<file path="config.mk">
export PLATFORM = asap7
export DESIGN_NAME = hazard_scheduler_flat
export DESIGN_NICKNAME = d
export VERILOG_FILES = /design/src/rtl/hazard_scheduler_if.sv /design/src/rtl/hazard_scheduler.sv /design/src/flat_wrapper.sv
export SDC_FILE = /design/constraint.sdc
export NUM_CORES = 1
export LEC_CHECK = 0
export BUFFER_PORTS_ARGS = -buffer_cell BUFx3_ASAP7_75t_R
export CELL_PAD_IN_SITES_DETAIL_PLACEMENT = 1
export CELL_PAD_IN_SITES_GLOBAL_PLACEMENT = 2
export CORE_UTILIZATION = 39
export CORNER = BC
export DETAILED_ROUTE_END_ITERATION = 8
export PLACE_DENSITY_LB_ADDON = 0.12
export SYNTH_ARGS = -nofsm -noshare
export SYNTH_HDL_FRONTEND = slang
export SYNTH_SLANG_ARGS = --single-unit
</file>
<file path="constraint.sdc">
# times in ps, capacitances in fF
create_clock -name clk -period 332 [get_ports clk]
set_clock_uncertainty 15 [all_clocks]
set_input_delay 33.2 -clock clk [delete_from_list [all_inputs] [get_ports clk]]
set_output_delay 33.2 -clock clk [all_outputs]
set_load 1 [all_outputs]
</file>
<file path="src/rtl/hazard_scheduler_if.sv">
// Control/status bundle between the game FSM (master) and the hazard scheduler (slave).
interface hazard_scheduler_if #(
  parameter int unsigned CNT_W = 32
) ();
  logic             run;
  logic             pause;
  logic [3:0]       score;
  logic             warn_active;
  logic             fire_tick;
  logic             gold_tick;
  logic [CNT_W-1:0] period_o;
  logic [1:0]       state_o;

  modport master (
    output run, pause, score,
    input  warn_active, fire_tick, gold_tick, period_o, state_o
  );

  modport slave (
    input  run, pause, score,
    output warn_active, fire_tick, gold_tick, period_o, state_o
  );
endinterface

</file>
<file path="src/rtl/hazard_scheduler.sv">
// Hazard-grid timing sequencer: single-cycle fire/gold enables plus a warning window per step.
// Define HAZARD_SPEEDUP_EN to shorten the step period as the score rises.
module hazard_scheduler #(
  parameter int unsigned CNT_W       = 32,
  parameter int unsigned BASE_PERIOD = 50_000_000,
  parameter int unsigned MIN_PERIOD  = 12_500_000,
  parameter int unsigned STEP_DEC    = 5_000_000,
  parameter int unsigned WARN_CYCLES = 25_000_000,
  parameter int unsigned GOLD_DIV    = 3
) (
  input  logic                clk,
  input  logic                rst_n,
  hazard_scheduler_if.slave   bus
);

  localparam int unsigned     GoldW    = (GOLD_DIV > 1) ? $clog2(GOLD_DIV) : 1;
  localparam logic [GoldW-1:0] GoldLast = GoldW'(GOLD_DIV - 1);
  localparam int unsigned     WideW    = CNT_W + 4;

  typedef enum logic [1:0] {
    StIdle  = 2'b00,
    StCount = 2'b01,
    StWarn  = 2'b10,
    StHold  = 2'b11
  } state_e;

  state_e             state_q, state_d;
  logic [CNT_W-1:0]   cnt_q, cnt_d;
  logic [CNT_W-1:0]   period_q, period_d;
  logic [CNT_W-1:0]   period_new;
  logic [GoldW-1:0]   gold_cnt_q, gold_cnt_d;
  logic               warn_q, warn_d;
  logic               fire_q, fire_d;
  logic               gold_q, gold_d;

`ifdef HAZARD_SPEEDUP_EN
  logic [WideW-1:0] dec_wide;

  // Clamp before subtracting so the period never wraps below MIN_PERIOD.
  always_comb begin
    dec_wide = WideW'(bus.score) * WideW'(STEP_DEC);
    if (dec_wide >= WideW'(BASE_PERIOD - MIN_PERIOD)) begin
      period_new = CNT_W'(MIN_PERIOD);
    end else begin
      period_new = CNT_W'(WideW'(BASE_PERIOD) - dec_wide);
    end
  end
`else
  logic unused_score;
  assign unused_score = ^bus.score;
  assign period_new   = CNT_W'(BASE_PERIOD);
`endif

  always_comb begin
    state_d    = state_q;
    cnt_d      = cnt_q;
    period_d   = period_q;
    gold_cnt_d = gold_cnt_q;
    warn_d     = warn_q;
    fire_d     = 1'b0;
    gold_d     = 1'b0;

    if (!bus.run) begin
      state_d    = StIdle;
      cnt_d      = '0;
      gold_cnt_d = '0;
      warn_d     = 1'b0;
    end else if (state_q == StIdle) begin
      if (!bus.pause) begin
        state_d  = StCount;
        cnt_d    = period_new - CNT_W'(1);
        period_d = period_new;
        warn_d   = 1'b0;
      end
    end else if (bus.pause) begin
      state_d = StHold;
    end else begin
      // An unpaused HOLD cycle counts, so a pause of N cycles delays the tick by exactly N.
      if (cnt_q == '0) begin
        fire_d   = 1'b1;
        cnt_d    = period_new - CNT_W'(1);
        period_d = period_new;
        warn_d   = 1'b0;
        if (gold_cnt_q == GoldLast) begin
          gold_cnt_d = '0;
          gold_d     = 1'b1;
        end else begin
          gold_cnt_d = gold_cnt_q + GoldW'(1);
        end
      end else begin
        cnt_d  = cnt_q - CNT_W'(1);
        warn_d = (cnt_d < CNT_W'(WARN_CYCLES));
      end
      state_d = warn_d ? StWarn : StCount;
    end
  end

  always_ff @(posedge clk or negedge rst_n) begin
    if (!rst_n) begin
      state_q    <= StIdle;
      cnt_q      <= '0;
      period_q   <= CNT_W'(BASE_PERIOD);
      gold_cnt_q <= '0;
      warn_q     <= 1'b0;
      fire_q     <= 1'b0;
      gold_q     <= 1'b0;
    end else begin
      state_q    <= state_d;
      cnt_q      <= cnt_d;
      period_q   <= period_d;
      gold_cnt_q <= gold_cnt_d;
      warn_q     <= warn_d;
      fire_q     <= fire_d;
      gold_q     <= gold_d;
    end
  end

  assign bus.warn_active = warn_q;
  assign bus.fire_tick   = fire_q;
  assign bus.gold_tick   = gold_q;
  assign bus.period_o    = period_q;
  assign bus.state_o     = state_q;

endmodule

</file>
<file path="src/flat_wrapper.sv">
// flat-port wrapper written by rule: the top's interface ports become plain ports
module hazard_scheduler_flat 
#(
  parameter int unsigned CNT_W       = 32,
  parameter int unsigned BASE_PERIOD = 50_000_000,
  parameter int unsigned MIN_PERIOD  = 12_500_000,
  parameter int unsigned STEP_DEC    = 5_000_000,
  parameter int unsigned WARN_CYCLES = 25_000_000,
  parameter int unsigned GOLD_DIV    = 3
)
  (clk, rst_n, bus_run, bus_pause, bus_score, bus_warn_active, bus_fire_tick, bus_gold_tick, bus_period_o, bus_state_o);
  hazard_scheduler_if #(.CNT_W(CNT_W)) bus_i ();
  input  logic clk;
  input  logic rst_n;
  input wire logic [$bits(bus_i.run)-1:0] bus_run;
  input wire logic [$bits(bus_i.pause)-1:0] bus_pause;
  input wire logic [$bits(bus_i.score)-1:0] bus_score;
  output wire logic [$bits(bus_i.warn_active)-1:0] bus_warn_active;
  output wire logic [$bits(bus_i.fire_tick)-1:0] bus_fire_tick;
  output wire logic [$bits(bus_i.gold_tick)-1:0] bus_gold_tick;
  output wire logic [$bits(bus_i.period_o)-1:0] bus_period_o;
  output wire logic [$bits(bus_i.state_o)-1:0] bus_state_o;
  assign bus_i.run = bus_run;
  assign bus_i.pause = bus_pause;
  assign bus_i.score = bus_score;
  assign bus_warn_active = bus_i.warn_active;
  assign bus_fire_tick = bus_i.fire_tick;
  assign bus_gold_tick = bus_i.gold_tick;
  assign bus_period_o = bus_i.period_o;
  assign bus_state_o = bus_i.state_o;
  hazard_scheduler #(.CNT_W(CNT_W), .BASE_PERIOD(BASE_PERIOD), .MIN_PERIOD(MIN_PERIOD), .STEP_DEC(STEP_DEC), .WARN_CYCLES(WARN_CYCLES), .GOLD_DIV(GOLD_DIV)) u_core (.clk(clk), .rst_n(rst_n), .bus(bus_i));
endmodule
</file>
==> summary.md, run 1 <==
| Metric | Value |
|---|---|
| Final period demand of the worst path | between 200 and 300 ps |
| Post-route clock period utilization | between 80% and 90% |
| Async set-or-reset flop fraction in the synthesized netlist | 100% |
| Number of global-route vias before repair | 3041 |
| Top post-synthesis cells by count | 42 x BUFx2, 39 x DFFASRHQNx1, 31 x AND3x1 |
| Slowest library cell on the worst path | DFFASRHQNx1 |
| Final setup viols | 0 |
| Max_cap viols | 0 |
| Register area | about 15 um^2 |
| Peak VDD IR | 2630 uV |
| Clock sinks | 39 |
| Pin count of the biggest net entering global routing | 23 |
| Syn. warnings | 1 |
| Setup TNS | 0 ps |
| Via count | 3117 |
| CTS clk-pin slew, worst paths | 28 ps |
| Clock Path Buffers | 2 |
| Pwr per Cell Area | slightly above 9000 mW/mm^2 |
| Core footprint | approximately 110 um^2 |
| Final Cell Area | approximately 47 um^2 |
| Area taken by multi-input logic gates | roughly 23 um^2 |
| # IOs | 45 |
| DRT Pass-1 Iters | 2 |
| Top cells by area, synth | DFFASRHQNx1 34%, BUFx2 7.0%, AND3x1 6.2% |
| CTS tree | done |
| Hold crit path type | in2async |
| Count of cell types in the netlist | 40 |
| Global-route wire length before repair | 1.53 mm |
| Final Non-Filler Cells | 450 |
| Routability cong. | between 0.5 and 0.6 |
| Area of the die | around 160 um^2 |
| WL/cell | between 2 and 2.5 um |
| Clock insertion delay at the later pin of the skew report | 41 ps |
| Ys flop type | DFFASRHQNx1 |
| FP Rows | 38 |
| Die H | 12.6 um |
| Yosys top cell by area | DFFASRHQNx1 |
| Post-synthesis sequential area ratio | approximately a third |
| Dpl hpwl | approximately 710 um |
| Via density per instance | 6.93 |
| Routed wire length | 969 um |
| Critical path, cell by cell | AND4x1 > AND4x1 > AND3x1 > OR4x1 > AND5x1 > OA211x2 > OA211x2 |
| Total track usage | roughly 7.5% |
| ANT nets after route | 0 |
| Flops & latches, synth | 39 |
| Slew margin rel. | roughly 66% |
| Pleak | approximately 23 nW |
| Post-Syn Instances | approximately 330 |
| Layout Utilization | between 40% and 50% |
| Starting Density | about 40% |
| CP required | roughly 350 ps |
| Antenna Diode Count | 0 |
| Slew Limit Fails | 0 |
| Fmax | 3350 MHz |
| Placed insts | ~440 |
| Setup CP Type | reg2reg |
| Worst EP arrival | 312 ps |
| Total CTS buffers | 5 |
| Cts hold-fix bufs | 3 |
| Root Buffer | BUFx2 |
| Top-count cell post-synth | BUFx2 |
| PortBufs | 8 |
| Synth Cell Area | between 40 and 50 um^2 |
| Worst-path fanout max | 8 |
| DRT iter0 DRCs | 87 |
| Die width | 12.6 um |
| Fin. Hold Viols | 0 |
| Dpl ws | approximately 40 ps |
| Top delay family on crit path | simple AND/OR/NAND/NOR gates |
| Post-CTS resize count | 0 |
| Crit end category | register |
| Layout area overhead | 8.38% |
| Syn Area/Cell | around 0.13 um^2 |
| Startpoint types | register |
| Dpl cell area | between 40 and 50 um^2 |
| Worst Path Buf+Inv | 0 |
| Top cell type's share of synthesized area | between 30% and 40% |
| Worst-Margin Slew | between 100 and 150 ps |
| Layout cell share with drive strength beyond 1 | about a quarter |
| # Post-CTS Setup Buffers | 0 |
| Nets@finish | 381 |
| Status | completed |
| RSZ-0062 raised after global routing | false |
| Htree depth | 2 |
| Drt drc | 0 |
| Grt total ovfl | 0 |
| Largest stage delay, worst path | roughly 60 ps |
| Final WS setup | 33.7 ps |
| Fillcell total | 729 |
[layout make-up]
class | instances | share of cell area (%)
multi-input cells | 206 | 49.1
flip-flops and latches | 39 | 31.2
tie cells | 71 | 6.56
well taps | 76 | 4.68
repair buffers | 23 | 4.13
inverters | 27 | 2.49
clock buffers | 7 | 1.63
clock inverters | 1 | 0.154
[through the flow]
stage                     hold WS [ps]  power [mW]
final                            0.671       0.441
after global routing             0.338       0.459
after CTS                       0.0621       0.444
after detailed placement          29.1       0.325
after global placement            28.9       0.324
after floorplan                   1.30       0.314
[metal layers]
metal / global-route usage, % / vias to the layer above / wire length, um
M3: 15.9 / 104 / 488
M7: 0 / - / 0
M1: - / 1156 / -
M5: 1.83 / 0 / 21
M6: 0 / 0 / 0
M2: 16.9 / 1829 / 413
M4: 1.75 / 28 / 45
[cells by family after synthesis]
family	share of synthesized area, %
flops	33.8
simple gates	26.7
other cells	0.200
compound gates	22.8
buf+inv	12.7
xor+xnor	3.70
[cell usage in the layout (no fill, tap or decap), types with 2 or more instances in the layout]
cell type,instances
AND4x2,2
AND2x2,11
NAND3x1,4
OA21x2,17
AND3x4,2
AND3x2,2
AO22x1,3
TIEHIx1,51
AO21x1,21
AOI21x1,9
AO32x1,2
OA31x2,2
INVx1,27
DFFASRHQNx1,39
AOI221x1,3
AND4x1,15
OR3x1,7
BUFx2,9
OAI21x1,7
AND5x2,3
TIELOx1,20
OAI22x1,2
NAND2x1,12
NOR2x1,10
XNOR2x2,5
AND3x1,31
OA211x2,12
NOR3x1,2
AND5x1,8
AOI211x1,4
BUFx3,19
XOR2x2,4
[where the power goes]
group	switching [mW]	total [mW]	leakage, nW	internal [mW]
registers	0.0177	0.146	4.09	0.128
logic	0.100	0.177	18.4	0.0767
clock network	0.0622	0.118	0.647	0.0560
total	0.180	0.441	23.1	0.261
[flip-flops by register name (all words and copies together), names as in the netlist]
name,count
u_core.cnt_q,32
u_core.bus.state_o,2
u_core.gold_cnt_q,2
u_core.bus.fire_tick,1
u_core.bus.gold_tick,1
u_core.bus.warn_active,1
[final timing paths]
| kind | from | end | slack (ps) | cells after the start |
|---|---|---|---|---|
| worst max-delay path | u_core.cnt_q[7]$_DFFE_PN0P_ | u_core.bus.state_o[1]$_DFFE_PN0P_ | 34 | 7 |
| worst min-delay path | rst_n | u_core.cnt_q[22]$_DFFE_PN0P_ | 0.7 | 3 |
| worst max register to register | u_core.cnt_q[7]$_DFFE_PN0P_ | u_core.bus.state_o[1]$_DFFE_PN0P_ | 34 | 7 |
| worst min register to register | u_core.cnt_q[30]$_DFFE_PN0P_ | u_core.cnt_q[30]$_DFFE_PN0P_ | 30 | 1 |
| max in group asynchronous | rst_n | u_core.cnt_q[19]$_DFFE_PN0P_ | 247 | 4 |
| min in group clk | bus_pause | u_core.cnt_q[13]$_DFFE_PN0P_ | 3 | 2 |
[tightest hold or removal path, cell delays in order]
cell   delay, ps
BUFx2         10
BUFx2         11
BUFx3         22
Power figures use the tool's default switching activity.
==> run 2: changes to the inputs <==
--- a/config.mk
+++ b/config.mk
@@ -12,4 +12,5 @@
 export CORNER = BC
 export DETAILED_ROUTE_END_ITERATION = 8
+export HOLD_SLACK_MARGIN = 12.0
 export PLACE_DENSITY_LB_ADDON = 0.12
 export SYNTH_ARGS = -nofsm -noshare
==> constraint.sdc (replaced) <==
# times in ps, capacitances in fF
create_clock -name clk -period 332 [get_ports clk]
set_clock_uncertainty 15 [all_clocks]
set_input_delay 83 -clock clk [delete_from_list [all_inputs] [get_ports clk]]
set_output_delay 83 -clock clk [all_outputs]
set_load 1 [all_outputs]
==> summary.md, run 2 (same netlist as run 1, synthesis figures left out) <==
| Metric | Value |
|---|---|
| Post-route clock period utilization | around 90% |
| Pin count of the biggest net entering global routing | 40 |
| ANT nets after route | 0 |
| Layout cell share with drive strength beyond 1 | 24.5% |
| Slew margin rel. | approximately two thirds |
| Crit end category | register |
| Die width | 12.6 um |
| Sw Share | 40.5% |
| Worst EP arrival | between 300 and 400 ps |
| Number of global-route vias before repair | about 2800 |
| Commonest non-fill, non-tap cell in the layout | TIEHIx1 |
| Startpoint types | register |
| Setup TNS | 0 ps |
| Htree depth | 2 |
| Most frequent cells in the layout | 51 x TIEHIx1, 39 x DFFASRHQNx1, 31 x AND3x1 |
| PortBufs | 8 |
| Slew Limit Fails | 0 |
| # Post-CTS Setup Buffers | 0 |
| Sw Pwr | between 0.15 and 0.2 mW |
| Layout area overhead | 7.94% |
| CTS clk-pin slew, worst paths | between 20 and 30 ps |
| Routed wire length | about 960 um |
| Drt drc | 0 |
| Worst-Margin Slew | roughly 110 ps |
| DRT iter0 DRCs | 85 |
| Peak VDD IR | 2350 uV |
| Largest Register | u_core.cnt_q |
| Via count | slightly above 3000 |
| Final setup viols | 0 |
| Cts hold-fix bufs | 0 |
| Max_cap viols | 0 |
| Final Cell Area | 47.2 um^2 |
| Dpl cell area | 46.4 um^2 |
| Root Buffer | BUFx2 |
| Pwr per Cell Area | around 9000 mW/mm^2 |
| Starting Density | 40.4% |
| Flop pwr share | around a third |
| Cell Int Power | 0.260 mW |
| Total CTS buffers | 5 |
| Post-CTS resize count | 0 |
| Worst-path fanout max | 8 |
| Status | completed |
| Setup CP Type | reg2reg |
| Share of total power in the clock network | a little over a quarter |
| Grt total ovfl | 0 |
| Routability cong. | 0.546 |
| Clock Path Buffers | 2 |
| DRT Pass-1 Iters | 3 |
| Nets@finish | approximately 380 |
| Antenna Diode Count | 0 |
| Hold crit path type | reg2reg |
| Clock sinks | 39 |
| Fmax | approximately 3300 MHz |
| # IOs | 45 |
| CP required | between 300 and 400 ps |
| Pleak | ~23 nW |
| Area of the die | about 160 um^2 |
| Fin. Hold Viols | 0 |
| R2r setup slk | roughly 32 ps |
| Core footprint | 108 um^2 |
| Clock insertion delay at the later pin of the skew report | approximately 40 ps |
| Die H | roughly 13 um |
| Comb power frac | between 40% and 50% |
| WL/cell | 2.15 um |
| FP Rows | 38 |
| Total track usage | between 7 and 8% |
| Final period demand of the worst path | approximately 300 ps |
| CTS tree | done |
| Largest register FFs | 32 |
| Dpl hpwl | between 700 and 800 um |
| RSZ-0062 raised after global routing | false |
| Global-route wire length before repair | about 1.5 mm |
| Via density per instance | slightly below 7 |
[run 2: cell types whose count changed in the layout (fill, tap and decap cells not counted)]
| cell | before | now |
|---|---|---|
| BUFx2 | 9 | 5 |
| INVx3 | 1 | 0 |
| BUFx3 | 19 | 21 |
[run 2: path summary, 6_finish.rpt]
check	start	to	cells past startpoint
worst max-delay path	u_core.cnt_q[7]$_DFFE_PN0P_	u_core.bus.state_o[1]$_DFFE_PN0P_	7
worst min-delay path	u_core.cnt_q[30]$_DFFE_PN0P_	u_core.cnt_q[30]$_DFFE_PN0P_	1
worst max register to register	u_core.cnt_q[7]$_DFFE_PN0P_	u_core.bus.state_o[1]$_DFFE_PN0P_	7
worst min register to register	u_core.cnt_q[30]$_DFFE_PN0P_	u_core.cnt_q[30]$_DFFE_PN0P_	1
max in group asynchronous	rst_n	u_core.cnt_q[24]$_DFFE_PN0P_	1
min in group asynchronous	rst_n	u_core.cnt_q[0]$_DFFE_PN0P_	1
[run 2: final cells by class]
| class | count | area, um^2 |
|---|---|---|
| multi-input combinational | 206 | 23.3 |
| sequential | 39 | 14.8 |
| tie | 71 | 3.11 |
| clock buffer | 7 | 0.773 |
| timing repair buffer | 21 | 1.84 |
| tap | 76 | 2.22 |
| fill | 693 | 60.9 |
| inverter | 27 | 1.18 |
[run 2: metal layers]
layer	global-route usage [%]	part of all wire [%]	vias to the layer above	wire, um
M7	0	0	-	0
M6	0	0	0	0
M5	1.78	2.2	0	21
M4	1.82	6.0	28	58
M3	14.9	50	154	476
M2	16.9	42	1771	404
M1	-	-	1151	-
[run 2: worst max-delay path, stage by stage, from the launching register on]
cell and delay, ps:
DFFASRHQNx1 58, AND4x1 46, AND4x1 51, AND3x1 24, OR4x1 13, AND5x1 32, OA211x2 25, OA211x2 20
[run 2: power groups by stage]
stage | Clock (mW) | Combinational [mW] | Sequential [mW]
2_1_floorplan | 0 | 0.171 | 0.143
3_3_place_gp | 0 | 0.176 | 0.149
3_5_place_dp | 0 | 0.176 | 0.149
4_1_cts | 0.116 | 0.177 | 0.145
5_1_grt | 0.121 | 0.185 | 0.147
6_report | 0.114 | 0.177 | 0.145
[run 2: metrics by stage]
step / hold WS [ps] / instances / setup WS, ps / total power, mW / util (%)
3_3_place_gp: 28.9 / 440 / 38.5 / 0.325 / 42.9
3_5_place_dp: 29.5 / 440 / 39.6 / 0.325 / 42.9
5_1_grt: 32.2 / 447 / 25.7 / 0.453 / 43.6
4_1_cts: 29.9 / 447 / 34.3 / 0.438 / 43.6
6_report: 29.7 / 447 / 32.4 / 0.437 / 43.6
2_1_floorplan: 27.0 / 397 / 65.1 / 0.314 / -
==> run 3: changes to the inputs <==
- ABC_AREA: default -> 1
- CORE_ASPECT_RATIO: default -> 1.5
- MAX_ROUTING_LAYER: default -> M5
==> summary.md, run 3 <==
| Metric | Value |
|---|---|
| Status | completed |
| Top post-synthesis cells by count | 75 x NAND2x1, 55 x NOR2x1, 53 x INVx1 |
| Crit end category | register |
| Fmax | between 3000 and 4000 MHz |
| Worst-path fanout max | 5 |
| R2R cell count | 13 |
| FP Rows | 52 |
| Final Non-Filler Cells | approximately 580 |
| Peak VDD IR | ~3100 uV |
| Hold crit path type | reg2reg |
| Routability cong. | 0.625 |
| ANT nets after route | 0 |
| Clock sinks | 39 |
| Cell Int Power | about 0.38 mW |
| Pleak | between 20 and 30 nW |
| Starting Density | between 30 and 40% |
| Largest register FFs | 32 |
| Pwr per Cell Area | 13700 mW/mm^2 |
| Comb power frac | between 60% and 70% |
| RR Startpoint | u_core.cnt_q[6]$_DFFE_PN0P_ |
| Syn. warnings | 1 |
| CTS clk-pin slew, worst paths | between 15 and 20 ps |
| Setup CP Type | reg2reg |
| Syn Area/Cell | ~0.12 um^2 |
| Yosys top cell by area | DFFASRHQNx1 |
| Most frequent cells in the layout | 75 x NAND2x1, 55 x NOR2x1, 53 x INVx1 |
| Register area | about 15 um^2 |
| Via density per instance | between 5 and 6 |
| Ys flop type | DFFASRHQNx1 |
| Layout area overhead | 8.58% |
| Top cells by area, synth | DFFASRHQNx1 28%, NAND2x1 12%, NOR2x1 9.1% |
| Worst EP arrival | between 300 and 400 ps |
| Antenna Diode Count | 0 |
| Final WS setup | 31.5 ps |
| R2r setup slk | approximately 32 ps |
| Slew margin rel. | roughly 69% |
| Clock Path Buffers | 2 |
| Worst Hold Depth | 1 |
| Number of global-route vias before repair | ~3400 |
| Layout cell share with drive strength beyond 1 | 19.2% |
| Flops & latches, synth | 39 |
| Slew Limit Fails | 0 |
| Via count | about 3300 |
| Top cell type's share of synthesized area | roughly 28% |
| Placed insts | between 500 and 600 |
| Flop pwr share | between 20% and 30% |
| Worst-Margin Slew | roughly 99 ps |
| DRT Pass-1 Iters | 3 |
| Hold path endpoint | u_core.cnt_q[10]$_DFFE_PN0P_ |
| Post-route clock period utilization | 90.5% |
| Max_cap viols | 0 |
| Post-Syn Instances | 430 |
| Drt drc | 0 |
| Async set-or-reset flop fraction in the synthesized netlist | 100% |
| Share of total power in the clock network | between 10% and 20% |
| Dpl hpwl | between 800 and 900 um |
| CTS tree | done |
| Total CTS buffers | 5 |
| Startpoint types | register |
| Core footprint | about 130 um^2 |
| M4 routed WL | ~26 um |
| Hold slack | 31.3 ps |
| Global-route wire length before repair | 1.73 mm |
| Slowest library cell on the worst path | DFFASRHQNx1 |
| Post-synthesis sequential area ratio | between 20% and 30% |
| Fillcell total | between 900 and 1000 |
| DRT iter0 DRCs | 42 |
| Count of cell types in the netlist | 30 |
| Final setup viols | 0 |
| Critical path, cell by cell | NAND2x1 > NOR2x2 > NAND2x2 > NOR2x1 > NAND2x1 > XNOR2x2 > NAND2x1 > NOR2x2 > NAND2x2 > INVx2 > OAI21x1 > NOR2x1 > AOI21x1 |
| Largest stage delay, worst path | between 60 and 70 ps |
| Clock insertion delay at the later pin of the skew report | roughly 44 ps |
| Reg-to-reg endpoint | u_core.bus.state_o[0]$_DFFE_PN0P_ |
| Sw Share | between 50% and 60% |
| Routed wire length | roughly 1.1 mm |
| CP required | ~350 ps |
| Cts hold-fix bufs | 0 |
| Commonest non-fill, non-tap cell in the layout | NAND2x1 |
| WL/cell | between 1.5 and 2 um |
| Sw Pwr | roughly 0.40 mW |
| Area of the die | ~190 um^2 |
| # Post-CTS Setup Buffers | 0 |
| Pin count of the biggest net entering global routing | 40 |
| Area taken by multi-input logic gates | about 32 um^2 |
| Hold path start | u_core.cnt_q[10]$_DFFE_PN0P_ |
| # IOs | 45 |
| Total track usage | under 10% |
| Die width | about 12 um |
| WL M3 | roughly 630 um |
| CP most frequent cell | NAND2x1 |
| Htree depth | 2 |
| Setup TNS | 0 ps |
| Largest Register | u_core.cnt_q |
| Die H | about 16 um |
| PortBufs | 8 |
| Fin. Hold Viols | 0 |
| Final period demand of the worst path | ~300 ps |
| M2 WL | roughly 410 um |
| RSZ-0062 raised after global routing | false |
| Top-count cell post-synth | NAND2x1 |
| Root Buffer | BUFx4 |
| Nets@finish | 480 |
| Synth Cell Area | 52.8 um^2 |
| Post-CTS resize count | 0 |
| Grt total ovfl | 0 |
| Dpl ws | slightly above 30 ps |
run 3: cell types whose count changed in the layout (fill, tap and decap cells not counted), moves of 15 or more:
| cell | previous run | this run |
|---|---|---|
| NAND2x1 | 12 | 75 |
| AND3x1 | 31 | 4 |
| NOR2x1 | 10 | 55 |
| INVx1 | 27 | 53 |
| NAND2x2 | 0 | 15 |
run 3: cells by family (layout without fill, tap and decap cells):
kind of cell / count (synthesis) / in the layout / share of synthesized area, %
simple gates: 189 / 189 / 36.8
buf+inv: 101 / 75 / 11.2
compound gates: 72 / 72 / 15.6
flops: 39 / 39 / 28.0
xor+xnor: 27 / 27 / 8.28
other cells: 2 / 71 / 0.166
run 3: per-stage QoR:
step	power (mW)	instance area, um^2	utilization [%]
floorplan	0.618	55.8	-
global placement	0.658	56.4	42.5
detailed placement	0.662	56.4	42.5
CTS	0.792	57.4	43.2
global route	0.818	57.4	43.2
finish	0.784	57.4	43.2
run 3: worst max-delay path, delay by kind of cell, from the launching register on:
kind,cells,cell delay [ps]
and+or+nand+nor,9,153
DFF,1,63
xor gates and xnor gates,1,31
AOI/OAI and AO/OA,2,16
buffers and inverters,1,6
run 3: worst max-delay path by stage:
stage	startpoint	to	slack, ps	depth (start not counted)
final	u_core.cnt_q[6]$_DFFE_PN0P_	u_core.bus.state_o[0]$_DFFE_PN0P_	32	13
after global routing	u_core.cnt_q[6]$_DFFE_PN0P_	u_core.bus.state_o[0]$_DFFE_PN0P_	20	13
after CTS	u_core.cnt_q[6]$_DFFE_PN0P_	u_core.bus.state_o[0]$_DFFE_PN0P_	28	13
after detailed placement	u_core.cnt_q[6]$_DFFE_PN0P_	u_core.bus.state_o[0]$_DFFE_PN0P_	31	13
after global placement	u_core.cnt_q[6]$_DFFE_PN0P_	u_core.bus.state_o[0]$_DFFE_PN0P_	33	13
after floorplan	u_core.cnt_q[6]$_DFFE_PN0P_	u_core.bus.state_o[0]$_DFFE_PN0P_	56	13
run 3: power groups by stage:
stage | registers, mW | clock network, mW | logic, mW
5_1_grt | 0.185 | 0.137 | 0.496
3_3_place_gp | 0.186 | 0 | 0.472
3_5_place_dp | 0.186 | 0 | 0.475
2_1_floorplan | 0.174 | 0 | 0.443
6_report | 0.182 | 0.129 | 0.473
4_1_cts | 0.183 | 0.133 | 0.476
run 3: final cells by class:
class	instances	share of cell area, %
flip-flops and latches	39	25.8
clock inverters	2	0.305
multi-input cells	288	55.8
repair buffers	12	1.83
clock buffers	6	1.30
inverters	55	4.25
tie cells	71	5.41
well taps	104	5.29
run 3: per-layer routing:
metal,GRT usage (%),up-vias,part of all wire (%)
M7,-,-,0
M1,-,1315,-
M6,-,0,0
M5,1.88,0,2.5
M2,14.6,1879,37
M4,1.10,30,2.4
M3,17.8,78,58
